==> src/rtl/fetch_pkg.sv <==
// Shared types and defaults for the instruction fetch stage.
package fetch_pkg;

  localparam int ADDR_W  = 8;
  localparam int INSTR_W = 16;
  localparam int PC_INCR = 1;

  typedef struct packed {
    logic [INSTR_W-1:0] instr;
    logic [ADDR_W-1:0]  pc;
  } fetch_entry_t;

endpackage

==> src/rtl/fetch_fifo.sv <==
// Small synchronous FIFO of fetched instructions tagged with their PC.
module fetch_fifo
  import fetch_pkg::*;
#(
  parameter int DEPTH = 2
) (
  input  logic                   clk,
  input  logic                   resetn,
  input  logic                   push,
  input  logic                   pop,
  input  logic                   flush,
  input  fetch_entry_t           din,
  output fetch_entry_t           head,
  output logic [$clog2(DEPTH):0] count
);

  localparam int PW = $clog2(DEPTH);

  fetch_entry_t   mem [DEPTH];
  logic [PW-1:0]  rd_ptr;
  logic [PW-1:0]  wr_ptr;

  always_ff @(posedge clk) begin
    if (!resetn || flush) begin
      rd_ptr <= '0;
      wr_ptr <= '0;
      count  <= '0;
    end else begin
      if (push) wr_ptr <= wr_ptr + PW'(1);
      if (pop)  rd_ptr <= rd_ptr + PW'(1);
      count <= count + (PW+1)'(push) - (PW+1)'(pop);
    end
  end

  // Storage needs no reset; count gates visibility.
  always_ff @(posedge clk) begin
    if (push && !flush) mem[wr_ptr] <= din;
  end

  assign head = mem[rd_ptr];

endmodule

==> src/rtl/fetch_unit.sv <==
// Fetch stage: drives the PC register, issues imem reads, buffers results.
module fetch_unit
  import fetch_pkg::*;
#(
  parameter int                    ADDR_WIDTH  = ADDR_W,
  parameter int                    INSTR_WIDTH = INSTR_W,
  parameter int                    DEPTH       = 2,
  parameter logic [ADDR_WIDTH-1:0] RESET_PC    = '0
) (
  input  logic                   clk,
  input  logic                   resetn,
  input  logic [ADDR_WIDTH-1:0]  pc_q,
  output logic                   pc_en,
  output logic [ADDR_WIDTH-1:0]  pc_d,
  output logic                   imem_req,
  output logic [ADDR_WIDTH-1:0]  imem_addr,
  input  logic [INSTR_WIDTH-1:0] imem_rdata,
  input  logic                   redirect_valid,
  input  logic [ADDR_WIDTH-1:0]  redirect_addr,
  output logic                   out_valid,
  input  logic                   out_ready,
  output logic [INSTR_WIDTH-1:0] out_instr,
  output logic [ADDR_WIDTH-1:0]  out_pc
);

  localparam int CW = $clog2(DEPTH) + 1;

  logic                  inflight;
  logic [ADDR_WIDTH-1:0] inflight_pc;
  logic [CW-1:0]         count;
  logic [CW:0]           occ;
  logic                  pop;
  logic                  push;
  logic                  issue;
  fetch_entry_t          din;
  fetch_entry_t          head;

  assign out_valid = (count != '0);
  assign pop       = out_valid & out_ready;
  assign push      = inflight & ~redirect_valid;

  // Slots already claimed once this cycle's pop retires.
  assign occ   = {1'b0, count} + (CW+1)'(inflight) - (CW+1)'(pop);
  assign issue = resetn & ~redirect_valid & (occ < (CW+1)'(DEPTH));

  assign imem_req  = issue;
  assign imem_addr = pc_q;

  always_comb begin
    pc_en = 1'b0;
    pc_d  = pc_q;
    unique case (1'b1)
      !resetn: begin
        pc_en = 1'b1;
        pc_d  = RESET_PC;
      end
      redirect_valid: begin
        pc_en = 1'b1;
        pc_d  = redirect_addr;
      end
      issue: begin
        pc_en = 1'b1;
        pc_d  = pc_q + ADDR_WIDTH'(PC_INCR);
      end
      default: ;
    endcase
  end

  always_ff @(posedge clk) begin
    if (!resetn) begin
      inflight    <= 1'b0;
      inflight_pc <= RESET_PC;
    end else begin
      inflight <= issue;
      if (issue) inflight_pc <= pc_q;
    end
  end

  assign din.instr = imem_rdata;
  assign din.pc    = inflight_pc;

  fetch_fifo #(
    .DEPTH (DEPTH)
  ) u_fifo (
    .clk    (clk),
    .resetn (resetn),
    .push   (push),
    .pop    (pop),
    .flush  (redirect_valid),
    .din    (din),
    .head   (head),
    .count  (count)
  );

  assign out_instr = head.instr;
  assign out_pc    = head.pc;

endmodule

==> config.mk <==
export PLATFORM = asap7
export DESIGN_NAME = fetch_unit
export DESIGN_NICKNAME = d
export VERILOG_FILES = /design/src/rtl/fetch_pkg.sv /design/src/rtl/fetch_fifo.sv /design/src/rtl/fetch_unit.sv
export SDC_FILE = /design/constraint.sdc
export NUM_CORES = 1
export LEC_CHECK = 0
export BUFFER_PORTS_ARGS = -buffer_cell BUFx3_ASAP7_75t_R
export CAP_MARGIN = 20
export CORE_ASPECT_RATIO = 0.5
export CORE_UTILIZATION = 40
export CORNER = WC
export CTS_CLUSTER_SIZE = 24
export DETAILED_ROUTE_END_ITERATION = 8
export SLEW_MARGIN = 20
export SYNTH_ARGS = -nofsm -noshare
export SYNTH_HDL_FRONTEND = slang
export SYNTH_HIERARCHICAL = 1
export SYNTH_MINIMUM_KEEP_SIZE = 0
export SYNTH_SLANG_ARGS = --single-unit
==> constraint.sdc <==
# times in ps, capacitances in fF
create_clock -name clk -period 850 [get_ports clk]
set_input_delay 85 -clock clk [delete_from_list [all_inputs] [get_ports clk]]
set_output_delay 85 -clock clk [all_outputs]
set_load 0.5 [all_outputs]
==> asap7_excerpts/config.mk <==
# Some lines of asap7/config.mk
# A value set with ?= is a default, which the design's own settings replace.
export DONT_USE_CELLS          = *x1p*_ASAP7* *xp*_ASAP7*
export DONT_USE_CELLS          += SDF* ICG*
export PLACE_DENSITY ?= 0.60
export MIN_ROUTING_LAYER       ?= M2
export MIN_CLK_ROUTING_LAYER   ?= M4
export MAX_ROUTING_LAYER       ?= M7
==> asap7_excerpts/tech.lef <==
# Some lines of asap7/lef/asap7_tech_1x_201209.lef
LAYER M2
  TYPE ROUTING ;
  DIRECTION HORIZONTAL ;
  WIDTH 0.018 ;
  PITCH 0.045 0.036 ;
END M2
LAYER M3
  TYPE ROUTING ;
  DIRECTION VERTICAL ;
  PITCH 0.036 ;
  WIDTH 0.018 ;
END M3
LAYER M4
  TYPE ROUTING ;
  DIRECTION HORIZONTAL ;
  PITCH 0.048 ;
  WIDTH 0.024 ;
END M4
LAYER M5
  TYPE ROUTING ;
  DIRECTION VERTICAL ;
  PITCH 0.048 ;
  WIDTH 0.024 ;
END M5
LAYER M6
  TYPE ROUTING ;
  DIRECTION HORIZONTAL ;
  PITCH 0.064 ;
  WIDTH 0.032 ;
END M6
LAYER M7
  TYPE ROUTING ;
  DIRECTION VERTICAL ;
  PITCH 0.064 ;
  WIDTH 0.032 ;
  TYPE ROUTING ;
  DIRECTION VERTICAL ;
END M7
# Some lines of asap7/lef/asap7sc7p5t_28_R_1x_220121a.lef
SITE asap7sc7p5t
  CLASS CORE ;
  SIZE 0.054 BY 0.270 ;
END asap7sc7p5t
==> asap7_excerpts/setRC.tcl <==
# Some lines of asap7/setRC.tcl
# Resistance in kohm and capacitance in fF, per um of wire. Final timing uses extracted values instead.
set_layer_rc -layer M2 -resistance 4.62311E-02 -capacitance 1.84542E-01
set_layer_rc -layer M3 -resistance 3.63251E-02 -capacitance 1.53955E-01
set_layer_rc -layer M4 -resistance 2.03083E-02 -capacitance 1.89434E-01
set_layer_rc -layer M5 -resistance 1.93005E-02 -capacitance 1.71593E-01
set_layer_rc -layer M6 -resistance 1.18619E-02 -capacitance 1.76146E-01
set_layer_rc -layer M7 -resistance 1.25311E-02 -capacitance 1.47030E-01
set_wire_rc -signal -resistance 3.23151E-02 -capacitance 1.73323E-01
set_wire_rc -clock -resistance 5.13971E-02 -capacitance 1.44549E-01
==> asap7_excerpts/cells.lib <==
/* Excerpt of the cell library that the flow read, with its values unchanged. Cells: for some kinds
   of gate, the type with the most total area after synthesis of run 1. Some cells of the worst
   setup path after layout of run 1 are included. Delay tables are given for some arcs of that path,
   cut to the rows and columns near its slews and loads. Of an arc's conditions, only those that set
   its delay on the path are kept. The other tables are samples, cut to their first index points.
   Units and nominal conditions, the same in each file, are given once. Everything else is left out.
   */
/* asap7/lib/NLDM/asap7sc7p5t_AO_RVT_SS_nldm_211120.lib.gz */
library (asap7sc7p5t_AO_RVT_SS_nldm_211120) {
  delay_model : table_lookup;
  capacitive_load_unit (1,ff);
  leakage_power_unit : "1pW";
  time_unit : "1ps";
  voltage_unit : "1V";
  input_threshold_pct_fall : 50;
  input_threshold_pct_rise : 50;
  nom_temperature : 100;
  nom_voltage : 0.63;
  output_threshold_pct_fall : 50;
  output_threshold_pct_rise : 50;
  slew_lower_threshold_pct_fall : 10;
  slew_lower_threshold_pct_rise : 10;
  slew_upper_threshold_pct_fall : 90;
  slew_upper_threshold_pct_rise : 90;
  operating_conditions (PVT_0P63V_100C) {
    process : 1;
    temperature : 100;
    voltage : 0.63;
  }
  lu_table_template (delay_template_7x7_x1) {
    variable_1 : input_net_transition;
    variable_2 : total_output_net_capacitance;
  }
  cell (AO21x2_ASAP7_75t_R) {
    area : 0.10206;
    leakage_power () {
      value : 2239.41;
    }
    pin (Y) {
      direction : output;
      function : "(A1 * A2) + (B)";
      timing () {
        related_pin : "B";
        timing_sense : positive_unate;
        timing_type : combinational;
        when : "(!A1 * A2)";
        cell_fall (delay_template_7x7_x1) {
          index_1 ("10, 20, 40");
          index_2 ("1.44, 2.88");
          values ( \
            "39.7375, 45.0613", \
            "42.0918, 47.4237", \
            "47.041, 52.3515" \
          );
        }
      }
    }
    pin (A1) {
      direction : input;
      capacitance : 0.514953;
    }
    pin (A2) {
      direction : input;
      capacitance : 0.529686;
    }
    pin (B) {
      direction : input;
      capacitance : 0.530288;
    }
  }
  cell (AO32x1_ASAP7_75t_R) {
    area : 0.11664;
    pin (Y) {
      direction : output;
      function : "(A1 * A2 * A3) + (B1 * B2)";
      timing () {
        related_pin : "A2";
        timing_sense : positive_unate;
        timing_type : combinational;
        when : "(A1 * A3 * B1 * !B2)";
        cell_fall (delay_template_7x7_x1) {
          index_1 ("80, 160, 320");
          index_2 ("0.72, 1.44, 2.88");
          values ( \
            "59.4623, 64.8919, 73.6724", \
            "72.3703, 78.1328, 87.3687", \
            "90.577, 96.8854, 106.79" \
          );
        }
      }
      timing () {
        related_pin : "B1";
        timing_sense : positive_unate;
        timing_type : combinational;
        when : "(A1 * A2 * !A3 * B2)";
        cell_fall (delay_template_7x7_x1) {
          index_1 ("20, 40, 80");
          index_2 ("5.76, 11.52");
          values ( \
            "75.4225, 103.915", \
            "81.6051, 110.09", \
            "93.0888, 121.569" \
          );
        }
      }
    }
    pin (A1) {
      direction : input;
      capacitance : 0.466978;
    }
    pin (A2) {
      direction : input;
      capacitance : 0.382854;
    }
    pin (A3) {
      direction : input;
      capacitance : 0.431154;
    }
    pin (B1) {
      direction : input;
      capacitance : 0.415392;
    }
    pin (B2) {
      direction : input;
      capacitance : 0.373094;
    }
  }
}
/* asap7/lib/NLDM/asap7sc7p5t_INVBUF_RVT_SS_nldm_220122.lib.gz */
library (asap7sc7p5t_INVBUF_RVT_SS_nldm_211120) {
  lu_table_template (delay_template_7x7_x1) {
    variable_1 : input_net_transition;
    variable_2 : total_output_net_capacitance;
  }
  cell (BUFx3_ASAP7_75t_R) {
    area : 0.08748;
    pin (Y) {
      direction : output;
      function : "A";
      timing () {
        related_pin : "A";
        timing_sense : positive_unate;
        timing_type : combinational;
        cell_fall (delay_template_7x7_x1) {
          index_1 ("10, 20");
          index_2 ("1.44, 2.88");
          values ( \
            "26.432, 29.8185", \
            "30.0864, 33.4763" \
          );
        }
      }
    }
    pin (A) {
      direction : input;
      capacitance : 0.587707;
    }
  }
  cell (INVx1_ASAP7_75t_R) {
    area : 0.04374;
    pin (Y) {
      direction : output;
      function : "!A";
      timing () {
        related_pin : "A";
        timing_sense : negative_unate;
        timing_type : combinational;
        cell_rise (delay_template_7x7_x1) {
          index_1 ("10, 20, 40");
          index_2 ("2.88, 5.76, 11.52");
          values ( \
            "25.6911, 44.1006, 80.8881", \
            "29.3156, 47.7034, 84.4857", \
            "36.9058, 55.3468, 92.0173" \
          );
        }
      }
    }
    pin (A) {
      direction : input;
      capacitance : 0.578766;
    }
  }
}
/* asap7/lib/NLDM/asap7sc7p5t_OA_RVT_SS_nldm_211120.lib.gz */
library (asap7sc7p5t_OA_RVT_SS_nldm_211120) {
  lu_table_template (delay_template_7x7_x1) {
    variable_1 : input_net_transition;
    variable_2 : total_output_net_capacitance;
  }
  cell (OA21x2_ASAP7_75t_R) {
    area : 0.10206;
    leakage_power () {
      value : 2495.68;
    }
    pin (Y) {
      direction : output;
      function : "(A1 * B) + (A2 * B)";
    }
    pin (A1) {
      direction : input;
      capacitance : 0.513005;
    }
    pin (A2) {
      direction : input;
      capacitance : 0.542924;
    }
    pin (B) {
      direction : input;
      capacitance : 0.531608;
    }
  }
  cell (OAI21x1_ASAP7_75t_R) {
    area : 0.11664;
    pin (Y) {
      direction : output;
      function : "(!A1 * !A2) + (!B)";
      timing () {
        related_pin : "B";
        timing_sense : negative_unate;
        timing_type : combinational;
        when : "(!A1 * A2)";
        cell_fall (delay_template_7x7_x1) {
          index_1 ("40, 80");
          index_2 ("2.88, 5.76, 11.52");
          values ( \
            "32.918, 45.6785, 70.674", \
            "43.7124, 59.3138, 84.8061" \
          );
        }
      }
    }
    pin (A1) {
      direction : input;
      capacitance : 1.02824;
    }
    pin (A2) {
      direction : input;
      capacitance : 0.874367;
    }
    pin (B) {
      direction : input;
      capacitance : 1.16756;
    }
  }
}
/* asap7/lib/NLDM/asap7sc7p5t_SEQ_RVT_SS_nldm_220123.lib */
library (asap7sc7p5t_SEQ_RVT_SS_nldm_220123) {
  lu_table_template (delay_template_7x7) {
    variable_1 : input_net_transition;
    variable_2 : total_output_net_capacitance;
  }
  power_lut_template (passive_power_template_7x1) {
    variable_1 : input_transition_time;
  }
  cell (DFFHQNx1_ASAP7_75t_R) {
    area : 0.2916;
    leakage_power () {
      value : 3148.24;
    }
    pin (QN) {
      direction : output;
      function : "IQN";
      timing () {
        related_pin : "CLK";
        timing_sense : non_unate;
        timing_type : rising_edge;
        cell_fall (delay_template_7x7) {
          index_1 ("10, 20, 40");
          index_2 ("0.72, 1.44, 2.88");
          values ( \
            "70.7562, 79.0601, 92.1511", \
            "74.375, 82.6789, 95.7604", \
            "81.2066, 89.5065, 102.591" \
          );
        }
      }
    }
    pin (CLK) {
      direction : input;
      capacitance : 0.446638;
      internal_power () {
        when : "(!D * !QN)";
        fall_power (passive_power_template_7x1) {
          index_1 ("5, 10");
          values ( \
            "0.451302, 0.449199" \
          );
        }
      }
    }
    pin (D) {
      direction : input;
      capacitance : 0.524726;
    }
    ff (IQN,IQNN) {
      clocked_on : "CLK";
      next_state : "!D";
    }
  }
}
/* asap7/lib/NLDM/asap7sc7p5t_SIMPLE_RVT_SS_nldm_211120.lib.gz */
library (asap7sc7p5t_SIMPLE_RVT_SS_nldm_211120) {
  cell (NOR2x1_ASAP7_75t_R) {
    area : 0.08748;
    leakage_power () {
      value : 1352.53;
    }
    pin (Y) {
      direction : output;
      function : "(!A * !B)";
    }
    pin (A) {
      direction : input;
      capacitance : 0.940205;
    }
    pin (B) {
      direction : input;
      capacitance : 0.955654;
    }
  }
}
### After elaboration in Yosys (flattened, before gate mapping)

Memory sizes are Yosys's and may differ from the RTL's. A register that Yosys moved wholly into a read port is not among the register bits.
Cells that the tools add are included.

* register bits after elaboration: 13
* bits in latches: 0
* memory bits (writable): 48
* memory bits (read-only): 0
* output and inout bits: 43
* memories: 1

Memories
* u_fifo.mem: depth 2, bits a word 24, rd ports 1, clocked after Yosys merged registers in 1, write ports 1, line fetch_fifo.sv:19 `fetch_entry_t mem [DEPTH];`

* $add $sub $neg: 7
* multipliers: 0
* divide/modulo/power cells: 0
* magnitude comparators: 1
* equal/unequal tests: 0
* shift operators: 0
* muxes and demuxes: 6
* bitwise gates (word level): 5
* reduce and logical (&&, ||, !) cells: 6

Operators by type and width (count)
* $pmux W8 S3: 1
* $add A8 B1 Y8 const B: 1
* $mux W1: 5
* $and A1 B1 Y1: 4
* $add A2 B1 Y3: 1
* $lt A3 B2 Y1 const B: 1
* $reduce_or A3 Y1: 1
* $sub A3 B1 Y3: 1
* $add A1 B1 Y1 const B: 2
* $add A2 B1 Y2: 1
* $logic_not A1 Y1: 2
* $reduce_bool A2 Y1: 1
* $sub A2 B1 Y2: 1
* $logic_and A1 B1 Y1: 1
* $logic_or A1 B1 Y1: 1
* $not A1 Y1: 1

### Longest topological paths before layout

Gate-level depths: netlist of run 1.

* depth after elaboration: 7
* gate-level depth with buffers: 8
* gate-level depth less buffers: 7

### Hierarchy

The synthesis of run 1 kept the hierarchy.

Modules (own cells, without submodules)
* fetch_fifo: times used 1, cells an instance 258, area an instance 34.802 µm²
* fetch_unit: times used 1, cells an instance 99, area an instance 10.877 µm²

### Worst setup path after synthesis of run 1

No wires, ideal clock.

* path kind: register to output
* start: reg u_fifo.count[1]
* end: out pc_d[3]
* arrival time: 329.5 ps
* setup slack: 435.5 ps
* stages on the path, launching flop included: 7
* cells stage by stage: DFFHQNx1 -> INVx1 -> OAI21x1 -> AO32x1 -> BUFx6f -> AO32x1 -> AO21x2

* longest elaborated chain between the ends: 6

RTL lines
* start, declared: line fetch_fifo.sv:14 `output logic [$clog2(DEPTH):0] count`
* start signal, assigned: line fetch_fifo.sv:31 `count <= count + (PW+1)'(push) - (PW+1)'(pop);`
* branches (longest 2 deep; another with $add A2 B1 Y3)
* $sub A3 B1 Y3 (*): line fetch_unit.sv:43 `assign occ = {1'b0, count} + (CW+1)'(inflight) - (CW+1)'(pop);`
* $lt A3 B2 Y1 (*): line fetch_unit.sv:44 `assign issue = resetn & ~redirect_valid & (occ < (CW+1)'(DEPTH));`
* $and A1 B1 Y1 (*): line fetch_unit.sv:44
* net imem_req: line fetch_unit.sv:15 `output logic imem_req,`
* $pmux W8 S3 (*): line fetch_unit.sv:52 `unique case (1'b1)`
* end, declared: line fetch_unit.sv:14 `output logic [ADDR_WIDTH-1:0] pc_d,`

Mark *: on every way through the listed nets, which the timed path passes.

### Worst setup path in the final report of run 1

* start: reg u_fifo.count[1]
* end: out pc_d[3]

* longest elaborated chain between the ends: 6

RTL lines (line)
* branches (longest 2 deep; another with $add A2 B1 Y3)
* $sub A3 B1 Y3 (*): fetch_unit.sv:43
* $lt A3 B2 Y1 (*): fetch_unit.sv:44
* $and A1 B1 Y1 (*): fetch_unit.sv:44
* $pmux W8 S3 (*): fetch_unit.sv:52

Every way passes the cells marked *.

### Cells and area after synthesis of run 1, for the excerpt's cell types

Instances and area
* DFFHQNx1: count 62, total area 18.079 µm²
* AO21x2: count 43, total area 4.389 µm²
* NOR2x1: count 49, total area 4.287 µm²
* OA21x2: count 31, total area 3.164 µm²
* INVx1: count 44, total area 1.925 µm²
* AO32x1: count 4, total area 0.467 µm²
* OAI21x1: count 2, total area 0.233 µm²
* BUFx3: count 2, total area 0.175 µm²
* other types (22): count 120, total area 12.962 µm²
* all cells: count 357, total area 45.679 µm²

### Slew, load and delay along the final worst setup path of run 1

Loads are pin plus wire capacitance. Wire resistance can move a delay away from a plain table lookup.

* path kind: register to output
* clock arrival at the launching flip-flop: 88.6 ps

Arc by arc
* DFFHQNx1: arc CLK to QN, edges rise to fall, input wire delay 0.0 ps, input transition 32.0 ps, output load 1.42 fF, cell delay 86.5 ps, output arrival 175.1 ps
* INVx1: arc A to Y, edges fall to rise, input wire delay 0.1 ps, input transition 39.6 ps, output load 3.67 fF, cell delay 41.6 ps, output arrival 216.8 ps
* OAI21x1: arc B to Y, edges rise to fall, input wire delay 0.4 ps, input transition 61.0 ps, output load 4.16 fF, cell delay 44.8 ps, output arrival 262.0 ps
* AO32x1: arc B1 to Y, edges fall to fall, input wire delay 0.3 ps, input transition 55.6 ps, output load 8.31 fF, cell delay 98.1 ps, output arrival 360.4 ps
* AO32x1: arc A2 to Y, edges fall to fall, input wire delay 1.0 ps, input transition 96.9 ps, output load 0.76 fF, cell delay 62.5 ps, output arrival 423.9 ps
* AO21x2: arc B to Y, edges fall to fall, input wire delay 0.1 ps, input transition 19.9 ps, output load 0.94 fF, cell delay 40.2 ps, output arrival 464.2 ps
* BUFx3: arc A to Y, edges fall to fall, input wire delay 0.1 ps, input transition 15.1 ps, output load 0.73 fF, cell delay 26.6 ps, output arrival 490.9 ps

* arrival time: 491.0 ps
* required time: 765.0 ps
* setup slack: 274.0 ps

==> results of run 1 <==
stage by stage:
step / worst slack [ps] / hold WS, ps / std cells
3_3_place_gp: 363 / 100 / 461
5_1_grt: 255 / 19.4 / 477
4_1_cts: 275 / 22.1 / 477
2_1_floorplan: 436 / 88.9 / 357
6_report: 274 / 26.5 / 477
3_5_place_dp: 352 / 101 / 461
synthesized netlist by cell type, drive strengths merged:
cell type / n
DFFHQN: 62
AO21: 58
NOR2: 49
INV: 47
OA21: 31
BUF: 29
NAND2: 28
AND3: 12
OA211: 10
AND4: 4
AO32: 4
XNOR2: 4
AND2: 3
AO221: 3
AO22: 3
XOR2: 3
OAI21: 2
OR3: 2
AND5: 1
AOI21: 1
OR2: 1
cells by family after synthesis:
group                  after synthesis  synth area share (%)
AO/OA/AOI/OAI                      112                  25.6
XOR/XNOR                             7                  2.46
buffers and inverters               76                  12.5
flip-flops                          62                  39.6
AND/OR/NAND/NOR                    100                  19.9
layer usage:
metal	GRT usage, %	share of wire [%]	vias up
M1	-	-	1284
M2	12.4	40	1569
M3	12.5	46	154
M4	3.64	9.8	42
M5	2.04	4.0	0
M6	0	0	0
M7	0	0	-
worst max-delay path, stage by stage (launching register included):
cell,delay [ps]
DFFHQNx1,86
INVx1,42
OAI21x1,45
AO32x1,98
AO32x1,63
AO21x2,40
BUFx3,27
how the worst max path moves through the flow:
| stage | endpoint | from | slack [ps] | cells after the start |
|---|---|---|---|---|
| 2_1_floorplan | pc_d[3] | u_fifo/count[1] | 436 | 6 |
| 6_report | pc_d[3] | u_fifo/count[1] | 274 | 6 |
| 5_1_grt | pc_d[3] | u_fifo/count[1] | 255 | 6 |
| 3_3_place_gp | pc_d[6] | redirect_valid | 363 | 7 |
| 4_1_cts | pc_d[3] | u_fifo/count[1] | 275 | 6 |
| 3_5_place_dp | pc_d[7] | redirect_valid | 352 | 7 |
flip-flops by register name, summed over array words and instances (netlist names), named ones only:
signal,count
u_fifo/mem,48
inflight_pc,8
u_fifo/count,2
inflight,1
u_fifo/rd_ptr,1
u_fifo/wr_ptr,1
area by class of cell:
cell class | count | area, um2 | share of cell area [%]
multi-input combinational | 219 | 21.9 | 41.8
sequential | 62 | 18.1 | 34.6
timing repair buffer | 79 | 6.90 | 13.2
inverter | 47 | 2.14 | 4.10
clock buffer | 14 | 1.59 | 3.04
tap | 54 | 1.57 | 3.01
clock inverter | 2 | 0.146 | 0.279
power breakdown:
part,switching [mW],internal [mW],total (mW)
Combinational,0.0202,0.0419,0.0625
Clock,0.0234,0.0267,0.0502
Sequential,0.0102,0.0910,0.101
Total,0.0538,0.160,0.214
==> metrics, run 1 <==
Syn Inst Count around 360; TritonCTS clock tree done; Fin Clk Skew ~6 ps; Cell Pwr Density approximately 4100 nW/um2; WL M2 321 um; most frequent cells in the layout 78 x BUFx3, 61 x DFFHQNx1, 49 x NOR2x1; dpl hpwl about 580 um; min cycle time layout ~580 ps; hold worst-path end u_fifo/mem[0][12]; reg2reg start inflight; 1st-iter DRT viols 33; Worst Hold Class primary input to flop; IO Port Bufs between 70 and 80; Mapped Nets between 300 and 400; fmax ~1.7 GHz; FF-to-FF End u_fifo/mem[1][21]; crit path kind flop to output port; Die Height about 9.6 um; core area 110 um2; hold path start imem_rdata[4]; CTS clk-pin slew, worst paths 32 ps; fin. max-slew vios 0; Avg Synthesized Cell Area approximately 0.13 um2; detailed-routed wire length on M3 374 um; detailed-route via count between 3,000 and 4,000; number of global-route vias before repair 3,054; post-route ant nets 0; share of the synthesized area in the top cell type between 30 and 40%; yosys warns 33; GRT overflow 0; CTS buffer count 9; relative slew slack a little under two fifths; Yosys top cell by area DFFHQNx1; data arrival time of the worst path just under 500 ps; Least-Margin Pin Slew slightly below 200 ps; # hold bufs at CTS 0; Finished Cell Area 52.3 um2; CTS Root Cell BUFx4; M4 WL just under 80 um; CTS Buffer Depth 2; CP Max Fanout 12; number of synthesized register bits 62; Setup violations, final 0; largest net degree at the start of global routing 49; ANT cells 0; worst-skew pair later-pin latency between 80 and 90 ps; TritonCTS Sinks between 60 and 70; GRT Total Usage 6.28%; RSZ-0062 raised after global routing false; max-cap violations 0; setup TNS 0 ps; Area Growth Syn to Fin 14.5%; Vias/cell roughly 6.4; P_leak around 630 nW; top cells by area, synth DFFHQNx1 40%, AO21x2 9.6%, NOR2x1 9.4%; run status finished, final reports clean; Critical Path End Type output port; drt first pass iters 4; Fin. Hold Viols 0; Die Wd 17.1 um; Cells on Worst Hold Path 2; Critical Path RT about 770 ps; Synth Cell Area 45.7 um2; Post-Route Utilization 47.6%; reg2reg path depth 4; Post-route DRC 0; sequential fraction of the synthesis area roughly two fifths; CP Launch Type flop; GPL Wtd Cong between 0.5 and 0.6; peak supply drop approximately 0.0012 V; number of cells upsized or downsized after cts 0; fillcell total about 580; number of nets in the layout 454; H-tree depth 3; drt total wl ~810 um; Post-CTS Setup Repair Bufs 0; layout cell share with drive strength beyond 1 a little under half; total chip power about 210 uW; commonest non-fill, non-tap cell in the layout BUFx3; dpl cell area 50.6 um2; first-pass GRT wire length 1320 um; Avg WL per Cell around 1.7 um; Synth cell types 30; Reg2Reg Setup Slack approximately 440 ps; Rows 27; io pins between 70 and 80; die area about 160 um2; Initial Util a little over 40%; Final Cycle Share 67.8%
Note: power is estimated with default switching activity, not from simulation.
==> run 2: changes to the inputs <==
Settings changed: ABC_AREA set to 1.
Clock period 850 ps to 600 ps, I/O delays scaled along.
==> metrics, run 2 <==
CP Max Fanout 15 (+3); data arrival time of the worst path 471 ps (-20 ps); Critical Path RT 540 ps (-225 ps); Critical Path End Type output port; io pins 79 (unchanged); share of the synthesized area in the top cell type 38.2% (-1.4 points); CTS Buffer Depth 2 (unchanged); Yosys top cell by area DFFHQNx1; fillcell total 653 (+14%); TritonCTS clock tree done; number of global-route vias before repair 3,085 (+1.0%); core area 116 um2 (+5.6%); Post-Route Utilization 48.7% (+1.0 points); placed cell count 495 (+7.4%); die area 168 um2 (+3.0%); Cell Pwr Density 4700 nW/um2 (+15%); ys async rst share 0% (unchanged); yosys warns 33 (unchanged); synth cell count leaders 85 x NOR2x1, 62 x DFFHQNx1, 50 x INVx1, 48 x AO21x1, 36 x AOI21x1; drt total wl 752 um (-6.8%); H-tree depth 3 (unchanged); detailed-routed wire length on M3 316 um (-16%); max reg flops 48 (unchanged); Rows 28 (+3.7%); Least-Margin Pin Slew 221 ps (+22.2 ps); most frequent cells in the layout 85 x NOR2x1, 79 x BUFx3, 61 x DFFHQNx1; total chip power 265 uW (+24%); Avg Synthesized Cell Area 0.124 um2 (-3.5%); min cycle time layout approximately 530 ps; most frequent cell after synthesis NOR2x1; GRT overflow 0 (unchanged); CP Launch Type flop; detailed-route via count 3,035 (-0.46%); CTS clk-pin slew, worst paths 30 ps (-2 ps); Post-route DRC 0 (unchanged); crit path kind flop to output port; Initial Util 40.8% (-0.78 points); Fin. Hold Viols 0 (unchanged); Reg2Reg Setup Slack 160 ps (-280 ps); Sw Ratio 25.0% (-0.18 points); WL M2 326 um (+1.6%); Final Cycle Share roughly 88%; crit path to pc_d[4]; GRT Total Usage 5.86% (-0.42 points); worst-skew pair later-pin latency 88 ps (about the same); peak supply drop 0.00161 V (+40%); most common flop cell mapped by yosys DFFHQNx1; clock power share 29.0% (+5.6 points); number of synthesized register bits 62 (unchanged); reg2reg start inflight; fmax between 1.5 and 2 GHz; Logic pwr share 22.3% (-6.9 points); CTS buffer count 9 (unchanged); P_leak 700 nW (+11%); CP startpoint u_fifo/count[0]; max-cap violations 0 (unchanged); Avg WL per Cell 1.42 um (-16%); Vias/cell 5.75 (-10%); drt first pass iters 4 (unchanged); Synth Cell Area 47.3 um2 (+3.6%); Setup violations, final 0 (unchanged); largest net degree at the start of global routing 49 (unchanged); Post-Layout Cell Count 528 (+11%); ANT cells 0 (unchanged); Worst Hold Class primary input to flop; FF-to-FF End u_fifo/mem[0][11]; post-route ant nets 0 (unchanged); Seq pwr share 48.7% (+1.3 points); Internal Power 198 uW (+24%); worst hold slack 6.88 ps (-19.6 ps); sequential fraction of the synthesis area 38.2% (-1.4 points); Synth cell types 26 (-13%); reg2reg path depth 6 (+2); Area Growth Syn to Fin 19.3%; dpl hpwl 557 um (-3.4%); Mapped Nets 419 (+6.6%); M4 WL 68 um (-14%); CTS Root Cell BUFx4; 1st-iter DRT viols 33 (unchanged); relative slew slack 31.0% (-7.0 points); Syn Inst Count 383 (+7.3%); Die Wd 17.4 um (+1.6%); first-pass GRT wire length 1300 um (-1.4%); largest reg by FF count u_fifo/mem; setup TNS 0 ps (unchanged); commonest non-fill, non-tap cell in the layout NOR2x1; TritonCTS Sinks 62 (unchanged); top cells by area, synth DFFHQNx1 38%, NOR2x1 16%, AO21x1 8.9%; GPL Wtd Cong 0.527 (-3.4%); number of nets in the layout 503 (+11%); Sw Pwr 66.2 uW (+23%); layout cell share with drive strength beyond 1 30.3% (-16 points); number of cells upsized or downsized after cts 0 (unchanged); Fin Clk Skew 4.61 ps (-1.58 ps); biggest regs u_fifo/mem: 48 flops, inflight_pc: 8 flops, u_fifo/count: 2 flops; run status finished, final reports clean; fin. max-slew vios 0 (unchanged); IO Port Bufs 78 (unchanged); Die Height 9.69 um (+1.4%); RSZ-0062 raised after global routing false
==> run 2: stage by stage <==
| step | setup WS [ps] | instance area [um2] |
|---|---|---|
| after floorplan | 202 | 47.3 |
| after global placement | 155 | 53.3 |
| after detailed placement | 151 | 53.3 |
| after CTS | 63.9 | 56.4 |
| after global routing | 41.3 | 56.4 |
| final | 69.3 | 56.4 |
==> run 2: kinds of logic after synthesis <==
family                 count (synthesis)  synth area share, %
flip-flops                            62                 38.2
buffers and inverters                 80                 11.4
AO/OA/AOI/OAI                        116                 25.5
AND/OR/NAND/NOR                      121                 23.5
XOR/XNOR                               4                 1.36
==> run 2: worst min-delay path by stage <==
stage                 startpoint           endpoint  slack [ps]  depth (start not counted)
5_1_grt                  pc_q[1]     inflight_pc[1]           3                          3
3_5_place_dp   u_fifo/mem[0][20]  u_fifo/mem[0][20]          78                          1
2_1_floorplan             resetn     inflight_pc[0]          61                          2
4_1_cts                  pc_q[1]     inflight_pc[1]           4                          3
6_report                 pc_q[1]     inflight_pc[1]           7                          3
3_3_place_gp   u_fifo/mem[0][11]  u_fifo/mem[0][11]          78                          1
==> run 2: metal layers <==
metal  GRT usage [%]  part of all wire (%)  up-vias
M6                 0                     0        0
M3              10.1                    42      119
M5              2.84                   5.5        0
M2              12.7                    43     1503
M7                 0                     0        -
M4              3.34                   9.0       49
M1                 -                     -     1364
==> run 2: area by class of cell <==
cell class	instances	area (um2)	share of cell area [%]
repair buffers	98	8.41	14.9
clock buffers	15	1.84	3.25
inverters	55	2.54	4.49
multi-input cells	241	23.9	42.3
clock inverters	1	0.0729	0.129
well taps	56	1.63	2.89
flip-flops and latches	62	18.1	32.1
==> run 2: critical path: stages, from the launching register on <==
cell,delay (ps)
DFFHQNx1,101
INVx1,28
INVx2,19
OAI21x1,27
NAND2x2,24
NAND2x2,50
NOR2x2,41
INVx6,37
OAI21x1,20
BUFx3,29
==> run 2: power groups by stage <==
stage | sequential, mW | clock, mW | combinational [mW]
2_1_floorplan | 0.132 | 0 | 0.0364
3_3_place_gp | 0.133 | 0 | 0.0585
3_5_place_dp | 0.133 | 0 | 0.0585
4_1_cts | 0.129 | 0.0789 | 0.0602
5_1_grt | 0.130 | 0.0821 | 0.0630
6_report | 0.129 | 0.0770 | 0.0591
==> run 2: what timing repair did <==
item,in CTS,in global routing
endpoints found under the hold margin,31,0
setup buffers,0,0
hold buffers,17,0
endpoints found under the setup margin,0,0
